[src/rtl/divconv_pkg.sv]
// Shared constants for the Goldschmidt divider datapath.
//   ONE / TWO  : fixed-point 1.0 and 2.0 in the default Q2.6 format
//   muxa_sel_e : mux A select encodings (rega, X, D, 1.0)
//   muxb_sel_e : mux B select encodings (X, D, regb, regc)
package divconv_pkg;

  localparam int DEF_WIDTH = 8;
  localparam int DEF_FRAC  = 6;

  localparam logic [DEF_WIDTH-1:0] ONE = 8'h40;
  localparam logic [DEF_WIDTH-1:0] TWO = 8'h80;

  typedef enum logic [1:0] {
    MUXA_REGA = 2'b00,
    MUXA_X    = 2'b01,
    MUXA_D    = 2'b10,
    MUXA_ONE  = 2'b11
  } muxa_sel_e;

  typedef enum logic [1:0] {
    MUXB_X    = 2'b00,
    MUXB_D    = 2'b01,
    MUXB_REGB = 2'b10,
    MUXB_REGC = 2'b11
  } muxb_sel_e;

endpackage

[src/rtl/divconv_mul.sv]
// Unsigned fixed-point multiply with truncation.
//   a, b : WIDTH-bit operands with FRAC fraction bits
//   p    : bits [WIDTH+FRAC-1:FRAC] of the full 2*WIDTH-bit product;
//          low bits are dropped (no rounding), high bits are dropped
//          (no saturation)
module divconv_mul #(
  parameter int WIDTH = 8,
  parameter int FRAC  = 6
) (
  input  logic [WIDTH-1:0] a,
  input  logic [WIDTH-1:0] b,
  output logic [WIDTH-1:0] p
);

  logic [2*WIDTH-1:0] prod;

  assign prod = (2*WIDTH)'(a) * (2*WIDTH)'(b);
  assign p    = WIDTH'(prod >> FRAC);

endmodule

[src/rtl/divconv.sv]
// Goldschmidt division datapath: three load-enabled registers, two input
// muxes, a 2-x complement and two truncating multipliers. Sequencing is
// done by an external controller through the selects and load enables.
//   Clk, Rst_n       : clock, asynchronous active-low reset
//   D, X             : divisor (in [1.0,2.0)) and dividend
//   sel_muxa/muxb    : operand selects
//   load_rega/b/c    : register load enables
//   rega_out (D_i), regb_out (R_i), regc_out (X_i), Q (= regc_out)
module divconv
  import divconv_pkg::*;
#(
  parameter int WIDTH = 8,
  parameter int FRAC  = 6
) (
  input  logic             Clk,
  input  logic             Rst_n,
  input  logic [WIDTH-1:0] D,
  input  logic [WIDTH-1:0] X,
  input  logic [1:0]       sel_muxa,
  input  logic [1:0]       sel_muxb,
  input  logic             load_rega,
  input  logic             load_regb,
  input  logic             load_regc,
  output logic [WIDTH-1:0] Q,
  output logic [WIDTH-1:0] rega_out,
  output logic [WIDTH-1:0] regb_out,
  output logic [WIDTH-1:0] regc_out
);

  // Rescale the package constants to this instance's fraction width.
  localparam logic [WIDTH-1:0] ONE_C = WIDTH'(ONE >> DEF_FRAC) << FRAC;
  localparam logic [WIDTH-1:0] TWO_C = WIDTH'(TWO >> DEF_FRAC) << FRAC;

  logic [WIDTH-1:0] rega_q, rega_d;
  logic [WIDTH-1:0] regb_q, regb_d;
  logic [WIDTH-1:0] regc_q, regc_d;
  logic [WIDTH-1:0] muxa_out, muxb_out;
  logic [WIDTH-1:0] compl;
  logic [WIDTH-1:0] mula, mulb;

  always_comb begin
    muxa_out = rega_q;
    unique case (muxa_sel_e'(sel_muxa))
      MUXA_REGA: muxa_out = rega_q;
      MUXA_X:    muxa_out = X;
      MUXA_D:    muxa_out = D;
      MUXA_ONE:  muxa_out = ONE_C;
      default:   muxa_out = rega_q;
    endcase
  end

  always_comb begin
    muxb_out = X;
    unique case (muxb_sel_e'(sel_muxb))
      MUXB_X:    muxb_out = X;
      MUXB_D:    muxb_out = D;
      MUXB_REGB: muxb_out = regb_q;
      MUXB_REGC: muxb_out = regc_q;
      default:   muxb_out = X;
    endcase
  end

  // Modulo subtraction: an operand above 2.0 wraps rather than clamps.
  assign compl = TWO_C - muxa_out;

  divconv_mul #(.WIDTH(WIDTH), .FRAC(FRAC)) u_mula (
    .a (muxa_out),
    .b (regb_q),
    .p (mula)
  );

  divconv_mul #(.WIDTH(WIDTH), .FRAC(FRAC)) u_mulb (
    .a (muxb_out),
    .b (regb_q),
    .p (mulb)
  );

  // All next values come from pre-edge register state, so any mix of
  // loads in one cycle is safe.
  always_comb begin
    rega_d = rega_q;
    regb_d = regb_q;
    regc_d = regc_q;
    if (load_rega) rega_d = mula;
    if (load_regb) regb_d = compl;
    if (load_regc) regc_d = mulb;
  end

  always_ff @(posedge Clk or negedge Rst_n) begin
    if (!Rst_n) begin
      rega_q <= '0;
      regb_q <= '0;
      regc_q <= '0;
    end else begin
      rega_q <= rega_d;
      regb_q <= regb_d;
      regc_q <= regc_d;
    end
  end

  assign rega_out = rega_q;
  assign regb_out = regb_q;
  assign regc_out = regc_q;
  assign Q        = regc_q;

endmodule

[config.mk]
export PLATFORM = ihp-sg13g2
export DESIGN_NAME = divconv
export DESIGN_NICKNAME = d
export VERILOG_FILES = /design/src/rtl/divconv_pkg.sv /design/src/rtl/divconv_mul.sv /design/src/rtl/divconv.sv
export SDC_FILE = /design/constraint.sdc
export NUM_CORES = 1
export LEC_CHECK = 0
export ABC_AREA = 0
export BUFFER_PORTS_ARGS = -buffer_cell sg13g2_buf_2
export CAP_MARGIN = 25
export CORE_MARGIN = 24
export CORE_UTILIZATION = 59
export CTS_BUF_LIST = sg13g2_buf_16
export CTS_CLUSTER_DIAMETER = 80
export CTS_CLUSTER_SIZE = 7
export DETAILED_ROUTE_END_ITERATION = 8
export GPL_TIMING_DRIVEN = 0
export PLACE_DENSITY = 0.79
export SETUP_SLACK_MARGIN = 0.1
export SYNTH_ARGS = -nofsm -noshare
export SYNTH_HDL_FRONTEND = slang
export SYNTH_HIERARCHICAL = 1
export SYNTH_SLANG_ARGS = --single-unit
export TNS_END_PERCENT = 1
[constraint.sdc]
create_clock -name Clk -period 3.69 [get_ports Clk]
set_input_delay 0.9225 -clock Clk [delete_from_list [all_inputs] [get_ports Clk]]
set_output_delay 0.9225 -clock Clk [all_outputs]
set_load 0.03 [all_outputs]
### Word-level counts from Yosys, hierarchy flattened

Index checks and enable logic that the tools add are counted.

* $add $sub $neg: 1
* multiply operators: 2
* equal/unequal tests: 6
* multiplexer cells: 2
* reductions and logical operators: 2

Operators by type and width (number)
* $pmux W8 S4: 2
* $mul A8 B8 Y14: 2
* $eq A2 B2 Y1 const B: 4
* $sub A8 B8 Y8 const A: 1
* $eq A2 B1 Y1 const B: 2
* $logic_not A2 Y1: 2

* bits in registers: 24
* bits of input ports: 25
* logic and storage cells: 16

### Logic depth before layout (Yosys ltp)

Gate-level depths: netlist (run 1).

* word-level depth: 3
* mapped depth: 24

### By module

The synthesis (run 1) kept the hierarchy.

Modules (own cells, without submodules)
* divconv_mul: times used 2, cells each 449, area each 4573.5 um^2
* divconv: times used 1, cells each 126, area each 2578.1 um^2

### Least setup slack after synthesis (run 1)

OpenSTA, ideal clock, no wires.

* path kind: input-to-reg
* start: input sel_muxb[0]
* end: register regc_q[7], in the netlist Q[7]
* data arrival time: 3734 ps
* required time: 3572 ps
* setup slack: -162 ps
* cell stages on the path: 19
* cell sequence: buf_1 mux4_1 buf_8 nand2_2 xnor2_1 xnor2_1 xor2_1 xnor2_1 xor2_1 a221oi_1 o21ai_1 o21ai_1 o21ai_1 nand3_1 nand4_1 nand3_1 a221oi_1 xor2_1 mux2_1

* cells in the longest elaborated chain, start to end: 3
* elaborated cells on any way between the ends: 6
* classes of those cells: 1 x mul; 3 x eq/ne; 1 x mux; 1 x reduce/logical

Ends and longest elaborated chain
* from (decl): RTL line divconv.sv:20 `input logic [1:0] sel_muxb,`
* $eq A2 B2 Y1, or another cell as far along: RTL line divconv.sv:54 `unique case (muxb_sel_e'(sel_muxb))`
* $pmux W8 S4 *: RTL line divconv.sv:54
* named net muxb_out[3]: RTL line divconv.sv:37 `logic [WIDTH-1:0] muxa_out, muxb_out;`
* $mul A8 B8 Y14 *: RTL line divconv_mul.sv:17 `assign prod = (2*WIDTH)'(a) * (2*WIDTH)'(b);`
* named net mulb[7]: RTL line divconv.sv:39 `logic [WIDTH-1:0] mula, mulb;`
* to (signal assigned): RTL line divconv.sv:97 `regc_q <= regc_d;`
* to (decl): RTL line divconv.sv:36 `logic [WIDTH-1:0] regc_q, regc_d;`

The timed path passes the listed nets; every way through them passes the cells marked *.
A chain may end at the register's enable or synchronous reset.

### Worst setup path in the final report (run 1)

* start: input sel_muxa[1]
* end: register regb_q[7], in the netlist regb_out[7]

* cells in the longest elaborated chain, start to end: 3
* elaborated cells on any way between the ends: 6
* classes of those cells: 1 x add/sub; 3 x eq/ne; 1 x mux; 1 x reduce/logical

Ends and longest elaborated chain
* from (decl): RTL line divconv.sv:19 `input logic [1:0] sel_muxa,`
* $eq A2 B2 Y1, or another cell as far along: RTL line divconv.sv:43 `unique case (muxa_sel_e'(sel_muxa))`
* $pmux W8 S4 *: RTL line divconv.sv:43
* $sub A8 B8 Y8 *: RTL line divconv.sv:64 `assign compl = TWO_C - muxa_out;`
* to (signal assigned): RTL line divconv.sv:96 `regb_q <= regb_d;`
* to (decl): RTL line divconv.sv:35 `logic [WIDTH-1:0] regb_q, regb_d;`

Every way passes the cells marked *; elsewhere a longest branch is shown, timed or not.

==> out/summary.txt, run 1 <==
Wire length per cell after detailed routing: 23.8 um
Core footprint: 0.0191 mm^2
R2R Setup Slk: 0.15 ns
Post-synth top cells: nand2_1, xnor2_1, o21ai_1
MaxCap Viol Count: 0
Unrepaired setup endpoints after global routing: yes
DRT Wirelength: 29900 um
Starting Density: 61.3%
Max-fanout violation count: 0
Fill cells: 937
Slew Limit Headroom: 88.8%
Dpl hpwl: 21500 um
Setup WS post-layout: -0.559 ns
Initial antenna violation count: 0
Yosys top cell by area: xnor2_1
Simple-gate area share of the yosys netlist: 33.8%
Clk_skew: 0.00209 ns
Via count: 8149
Primary FF master, synth: dfrbpq_1
Run status: complete, but fails checks
Vias in the first global route: 7429
XOR/XNOR Fraction of Synth Area: 19.3%
CTS Root Cell: buf_16
Final setup fails: 12
Cell variety after synth: 32
Sequential-to-total area share from yosys stat: 10.0%
Storage cell area: 0.00118 mm^2
Worst Reg2Reg Path Length in Cells: 23
Final hold vios: 0
Post-Synthesis Cells: 1024
Pins Over Slew Limit: 0
WL Metal4: 3570 um
Largest family of logic cells by synthesized area: simple AND/OR/NAND/NOR gates
Most frequent CP cell: buf_1
Multiplexer area fraction after synthesis: 8.79%
Tot GR Track Use: 10.7%
Final worst-path cycle share: 115%
Stages on worst setup path: 43
Synth warn: 5
Synth top area share: 15.6%
CTS H-tree lvls: 2
Net Count, Synth: 1049
Drt first pass iters: 5
Die Width: 189 um
GR Overflow Total: 0
CP endpoint kind: flop
Worst R2R Start: regb_out[6]$_DFFE_PN0P_
RePlAce Congestion: 0.489
CP Launch Type: primary input
Slowest stage delay, CP: 0.16 ns
I/O Pins: 57
Crit path time final: 4.25 ns
Post-route cell area: 0.0143 mm^2
Metal2 Wirelength: 16100 um
Hold-fix buffers, CTS: 0
Critical path type: in -> reg
Die H: 189 um
Yosys reg bits: 24
Die area: 0.0357 mm^2
Layout cell share with drive strength beyond 1: 14.8%
Pin slew with the least headroom to its limit: 0.282 ns
Worst-Skew Late Latency: 0.14 ns
Synth top area cells: xnor2_1, dfrbpq_1, nand2_1, o21ai_1, mux2_1
CTS buffer count: 5
Detailed-route vias per instance: 6.50
Fin Setup TNS: -4.16 ns
Critical Path AT: 4.27 ns
Largest delay share family, worst path: buffers and inverters
Hold Path Class: reg -> reg
N_taps: 0
Worst setup path endpoint: regb_out[7]$_DFFE_PN0P_
Area growth syn-to-layout: 21.9%
Critical path buffer and inverter count: 38
CP max-delay cell: or4_1
DRC: 0
CP Data Required Time: 3.71 ns
Multi-input gate area: 0.00968 mm^2
First-pass GRT wire length: 46400 um
CTS Sinks: 24
TritonCTS clock tree: done
Mapped Area: 0.0117 mm^2
Number of diodes: 0
Crit Path Max Fanout: 7
Violation count after the first detailed-routing iteration: 748
Clock Tree Buf Depth: 2
Failing checks: setup timing
Min Hold Slack: 0.332 ns
End of the worst register-to-register path: Q[7]$_DFFE_PN0P_
Crit path from: sel_muxa[1]
Reg clk slew, reported paths: 0.02 ns
Port Buffer Count: 52
Achievable Freq: 235 MHz
Site Rows: 36
Remaining antenna violation count: 0
Placed Area: 0.0126 mm^2
Compound-Gate Fraction of Synth Area: 19.4%
DR WL Metal3: 10100 um
Most frequent cell after synthesis: nand2_1
Synth Area per Inst: 11.5 um^2
Largest net degree at the start of global routing: 9
Nets: 1281
per-stage QoR:
step	util, %	instances	setup slack [ns]
global placement	64.3	1076	-0.733
global route	74.7	1254	-0.775
finish	74.7	1254	-0.559
floorplan	-	1024	0.0376
detailed placement	66.0	1121	-1.16
CTS	73.2	1232	-0.186
final cells by class:
cell class / instances / area share (%)
clock buffer: 5 / 1.59
timing repair buffer: 225 / 14.6
buffer: 69 / 6.07
sequential: 24 / 8.23
multi-input combinational: 886 / 67.7
inverter: 45 / 1.74
registers in the layout, summed over array words and instances (netlist names):
signal    cells
rega_out      8
regb_out      8
Q             8
layer usage:
metal	vias up	share of wire, %	GRT usage, %
Metal1	4003	-	-
Metal2	3625	54	30.7
Metal3	510	34	12.7
Metal4	11	12	1.57
Metal5	-	0.18	0
what timing repair did:
item | 4_1_cts | 5_1_grt
setup buffers | 106 | 22
cloned | 0 | 0
endpoints found under the setup margin | 10 | 13
resized for setup | 74 | 26
pin swaps | 71 | 22
placed cells by master (no fill, tap or decap), drive strengths merged, types with 26 or more instances in the layout:
cell type,count
a21o,26
a21oi,60
a22oi,34
and2,27
buf,299
inv,45
mux2,40
nand2,169
nand3,35
nor2,75
nor3,26
o21ai,88
or2,29
xnor2,126
xor2,30
how the worst min path moves through the flow:
| stage | startpoint | end | slack (ns) | depth (start not counted) |
|---|---|---|---|---|
| 6_report | rega_out[0]$_DFFE_PN0P_ | rega_out[0]$_DFFE_PN0P_ | 0.33 | 1 |
| 4_1_cts | rega_out[2]$_DFFE_PN0P_ | rega_out[2]$_DFFE_PN0P_ | 0.33 | 1 |
| 5_1_grt | rega_out[7]$_DFFE_PN0P_ | rega_out[7]$_DFFE_PN0P_ | 0.35 | 1 |
| 3_3_place_gp | rega_out[3]$_DFFE_PN0P_ | rega_out[3]$_DFFE_PN0P_ | 0.32 | 1 |
| 3_5_place_dp | rega_out[3]$_DFFE_PN0P_ | rega_out[3]$_DFFE_PN0P_ | 0.32 | 1 |
| 2_1_floorplan | regb_out[0]$_DFFE_PN0P_ | regb_out[0]$_DFFE_PN0P_ | 0.39 | 2 |
cell families after synthesis:
kind of cell	after synthesis
simple gates	458
compound gates	224
xor+xnor	156
buf+inv	114
mux	48
flops	24
Power of run 1 is left out: the tool's default activity adds up to more than one toggle a clock period on the data nets, which glitch-free logic cannot reach.
==> run 2, diff against run 1 <==
==> constraint.sdc (replaced) <==
create_clock -name Clk -period 3.69 [get_ports Clk]
set_input_delay 0.738 -clock Clk [delete_from_list [all_inputs] [get_ports Clk]]
set_output_delay 0.738 -clock Clk [all_outputs]
set_load 0.03 [all_outputs]
==> out/summary.txt, run 2 (synthesis gave the netlist of run 1 again) <==
MaxCap Viol Count: 0
Metal2 Wirelength: 17000 um
CTS H-tree lvls: 2
WL Metal4: 6540 um
Run status: complete, but fails checks
Remaining antenna violation count: 0
Violation count after the first detailed-routing iteration: 1126
Max-fanout violation count: 0
N_taps: 0
Pins Over Slew Limit: 0
Hold-fix buffers, CTS: 0
Layout cell share with drive strength beyond 1: 15.1%
Number of diodes: 0
Final setup fails: 10
Clock Tree Buf Depth: 2
Critical path type: in -> reg
Most frequent cells in the layout: buf_1, nand2_1, xnor2_1, buf_2, o21ai_1
Fill cells: 889
Final hold vios: 0
Port Buffer Count: 52
CTS buffer count: 5
Die H: 189 um
Crit path time final: 4.31 ns
DR WL Metal3: 11500 um
Most frequent CP cell: buf_1
DRT Wirelength: 35100 um
Wire length per cell after detailed routing: 27.0 um
Vias in the first global route: 7931
Unrepaired setup endpoints after global routing: yes
Critical Path AT: 4.31 ns
Crit Path Max Fanout: 4
First-pass GRT wire length: 52200 um
Worst-Skew Late Latency: 0.14 ns
Starting Density: 61.3%
Via count: 8945
Dpl hpwl: 21600 um
Hold Path Class: reg -> reg
Failing checks: setup timing
Inst Count DP: 1121
Pin slew with the least headroom to its limit: 0.317 ns
Slowest stage delay, CP: 0.15 ns
Dpl ws: -1.07 ns
Nets: 1330
Reg clk slew, reported paths: 0.03 ns
Most common cell after layout, fill and taps aside: buf_1
CTS Sinks: 24
Setup WS post-layout: -0.619 ns
Final worst-path cycle share: 117%
Site Rows: 36
Die area: 0.0357 mm^2
Slew Limit Headroom: 87.4%
CP Launch Type: primary input
Detailed-route vias per instance: 6.86
DRC: 0
CP Data Required Time: 3.69 ns
Drt first pass iters: 5
CP endpoint kind: flop
Initial antenna violation count: 0
CP max-delay cell: mux2_1
Fin Setup TNS: -3.62 ns
GR Overflow Total: 0
TritonCTS clock tree: done
Largest net degree at the start of global routing: 9
Die Width: 189 um
I/O Pins: 57
RePlAce Congestion: 0.487
Tot GR Track Use: 12.2%
CTS Root Cell: buf_16
Final non-filler cell total: 1303
Clk_skew: 0.00416 ns
Area growth syn-to-layout: 24.3%
Achievable Freq: 232 MHz
Core footprint: 0.0191 mm^2
## run 2: through the flow
| step | hold slack [ns] | instance area (um^2) | utilization (%) |
|---|---|---|---|
| 3_5_place_dp | 0.325 | 12500 | 65.5 |
| 6_report | 0.331 | 14600 | 76.1 |
| 3_3_place_gp | 0.319 | 12200 | 63.8 |
| 5_1_grt | 0.347 | 14600 | 76.1 |
| 2_1_floorplan | 0.393 | 11700 | - |
| 4_1_cts | 0.331 | 14400 | 75.0 |
## run 2: metal layers
metal / global-route usage, % / part of all wire, %
Metal2: 34.8 / 48
Metal3: 13.7 / 33
Metal4: 3.13 / 19
Metal5: 0 / 0.36
## run 2: worst max-delay path: cells and delay by family
| kind | cells | cell delay (ns) |
|---|---|---|
| buf+inv | 44 | 3.06 |
| compound gates | 2 | 0.24 |
| xor+xnor | 1 | 0.09 |
| mux | 1 | 0.15 |
## run 2: path summary, 6_finish.rpt
kind	from	cells after the start	end	slack, ns
setup / recovery	sel_muxa[1]	48	regb_out[3]$_DFFE_PN0P_	-0.62
min in group asynchronous	Rst_n	2	rega_out[6]$_DFFE_PN0P_	1.00
hold / removal	rega_out[7]$_DFFE_PN0P_	1	rega_out[7]$_DFFE_PN0P_	0.33
hold reg to reg	rega_out[7]$_DFFE_PN0P_	1	rega_out[7]$_DFFE_PN0P_	0.33
max in group asynchronous	Rst_n	4	Q[1]$_DFFE_PN0P_	2.04
setup reg to reg	rega_out[3]$_DFFE_PN0P_	45	regb_out[3]$_DFFE_PN0P_	-0.06
## run 2: layout make-up
class	count	area, um^2	area share, %
timing repair buffer	274	2380	16.4
clock buffer	5	227	1.56
sequential	24	1180	8.07
buffer	69	853	5.85
inverter	45	252	1.73
multi-input combinational	886	9680	66.4
## run 2: what timing repair did
item | in CTS | in global routing
endpoints found under the setup margin | 9 | 14
pin swaps | 64 | 21
resized for setup | 73 | 48
setup buffers | 170 | 7
gates cloned | 0 | 0
Power of run 2 is left out for the same reason.
==> run 3, diff against run 2 <==
==> constraint.sdc (replaced) <==
create_clock -name Clk -period 3.5 [get_ports Clk]
set_input_delay 1.05 -clock Clk [delete_from_list [all_inputs] [get_ports Clk]]
set_output_delay 1.05 -clock Clk [all_outputs]
set_load 0.03 [all_outputs]
==> out/summary.txt, run 3 (synthesis gave the netlist of run 1 again) <==
Run status: complete, but fails checks
Failing checks: setup timing
Slowest stage delay, CP: 0.15 ns
Clk_skew: 0.00252 ns
CP max-delay cell: mux2_1
Largest net degree at the start of global routing: 9
Final hold vios: 0
Post-route cell area: 0.0143 mm^2
Hold-fix buffers, CTS: 0
Pin slew with the least headroom to its limit: 0.283 ns
Critical Path AT: 4.54 ns
Crit path from: sel_muxa[1]
DRC: 0
CTS Sinks: 24
Slew Limit Headroom: 88.7%
Via count: 8222
Endpoint, Worst Hold: rega_out[0]$_DFFE_PN0P_
CTS buffer count: 5
Die H: 189 um
Remaining antenna violation count: 0
Core footprint: 0.0191 mm^2
Number of diodes: 0
Setup WS post-layout: -1.04 ns
MaxCap Viol Count: 0
Pins Over Slew Limit: 0
CTS Root Cell: buf_16
Crit Path Max Fanout: 6
I/O Pins: 57
CP Launch Type: primary input
Initial antenna violation count: 0
Final worst-path cycle share: 130%
First-pass GRT wire length: 46400 um
Nets: 1280
R2R Setup Slk: -0.11 ns
DRT Wirelength: 30400 um
Violation count after the first detailed-routing iteration: 770
Crit path time final: 4.54 ns
Site Rows: 36
Max-fanout violation count: 0
Vias in the first global route: 7430
Die Width: 189 um
Die area: 0.0357 mm^2
End of the worst register-to-register path: regb_out[7]$_DFFE_PN0P_
Final non-filler cell total: 1253
Reg clk slew, reported paths: 0.02 ns
Dpl hpwl: 21500 um
Hold Path Class: reg -> reg
Area growth syn-to-layout: 21.9%
Util after Layout: 74.7%
CTS H-tree lvls: 2
Wire length per cell after detailed routing: 24.3 um
Achievable Freq: 220 MHz
Port Buffer Count: 52
Most common cell after layout, fill and taps aside: buf_1
Inst Count DP: 1121
N_taps: 0
Most frequent CP cell: buf_1
Final setup fails: 15
Hold Startpoint: rega_out[0]$_DFFE_PN0P_
Detailed-route vias per instance: 6.56
Worst-Skew Late Latency: 0.14 ns
CP Data Required Time: 3.50 ns
Tot GR Track Use: 10.7%
Most frequent cells in the layout: buf_1, nand2_1, xnor2_1, buf_2, o21ai_1
TritonCTS clock tree: done
Hold Path Depth: 1
Worst Reg2Reg Path Length in Cells: 40
Clock Tree Buf Depth: 2
Worst R2R Start: rega_out[3]$_DFFE_PN0P_
Drt first pass iters: 9
RePlAce Congestion: 0.489
Unrepaired setup endpoints after global routing: yes
Placed Area: 0.0126 mm^2
Critical path type: in -> reg
Starting Density: 61.3%
Layout cell share with drive strength beyond 1: 15.0%
CP endpoint kind: flop
GR Overflow Total: 0
[run 3: cell types whose count changed in the layout (fill, tap and decap cells not counted), moves of 3 or more]
cell / previous run / this run
buf_1: 194 / 156
buf_16: 10 / 13
buf_2: 113 / 98
nand2_1: 152 / 145
nand2_2: 17 / 24
[run 3: worst max-delay path by stage]
stage | slack (ns) | endpoint | cells after the start
final | -1.04 | regb_out[7]$_DFFE_PN0P_ | 43
after global routing | -1.13 | regb_out[7]$_DFFE_PN0P_ | 44
after CTS | -0.50 | rega_out[7]$_DFFE_PN0P_ | 27
after detailed placement | -1.47 | rega_out[7]$_DFFE_PN0P_ | 24
after global placement | -1.05 | rega_out[7]$_DFFE_PN0P_ | 23
after floorplan | -0.28 | rega_out[7]$_DFFE_PN0P_ | 20
[run 3: timing repair]
| item | CTS | global route |
|---|---|---|
| setup endpoints to repair | 14 | 17 |
| setup buffers | 106 | 21 |
| endpoints found under the hold margin | 0 | 0 |
| cloned | 0 | 0 |
| gates resized for setup | 75 | 26 |
| pin swaps | 73 | 18 |
[run 3: cell type report]
class | instances | area, um^2
Buffer | 69 | 867
Timing Repair Buffer | 224 | 2090
Multi-Input combinational cell | 886 | 9680
Fill cell | 936 | 4840
Inverter | 45 | 250
Sequential cell | 24 | 1180
Clock buffer | 5 | 227
[run 3: worst max-delay path, delay by kind of cell]
family | cells | cell delay, ns
multiplexers | 1 | 0.15
AO/OA/AOI/OAI | 2 | 0.26
AND/OR/NAND/NOR | 2 | 0.21
buffers and inverters | 38 | 2.86
[run 3: metrics by stage]
step | TNS, ns | hold WS [ns] | setup slack [ns]
after floorplan | -0.952 | 0.393 | -0.280
after global placement | -6.35 | 0.321 | -1.05
after detailed placement | -10.50 | 0.324 | -1.47
after CTS | -4.05 | 0.332 | -0.502
after global routing | -11.98 | 0.354 | -1.13
final | -8.72 | 0.332 | -1.04
[run 3: routing by layer]
layer | vias to the layer above | wire, um | global-route usage (%)
Metal5 | - | 49 | 0
Metal3 | 571 | 10200 | 12.7
Metal2 | 3639 | 16200 | 30.7
Metal4 | 12 | 3990 | 1.57
Metal1 | 4000 | - | -
Power of run 3 is left out for the same reason.
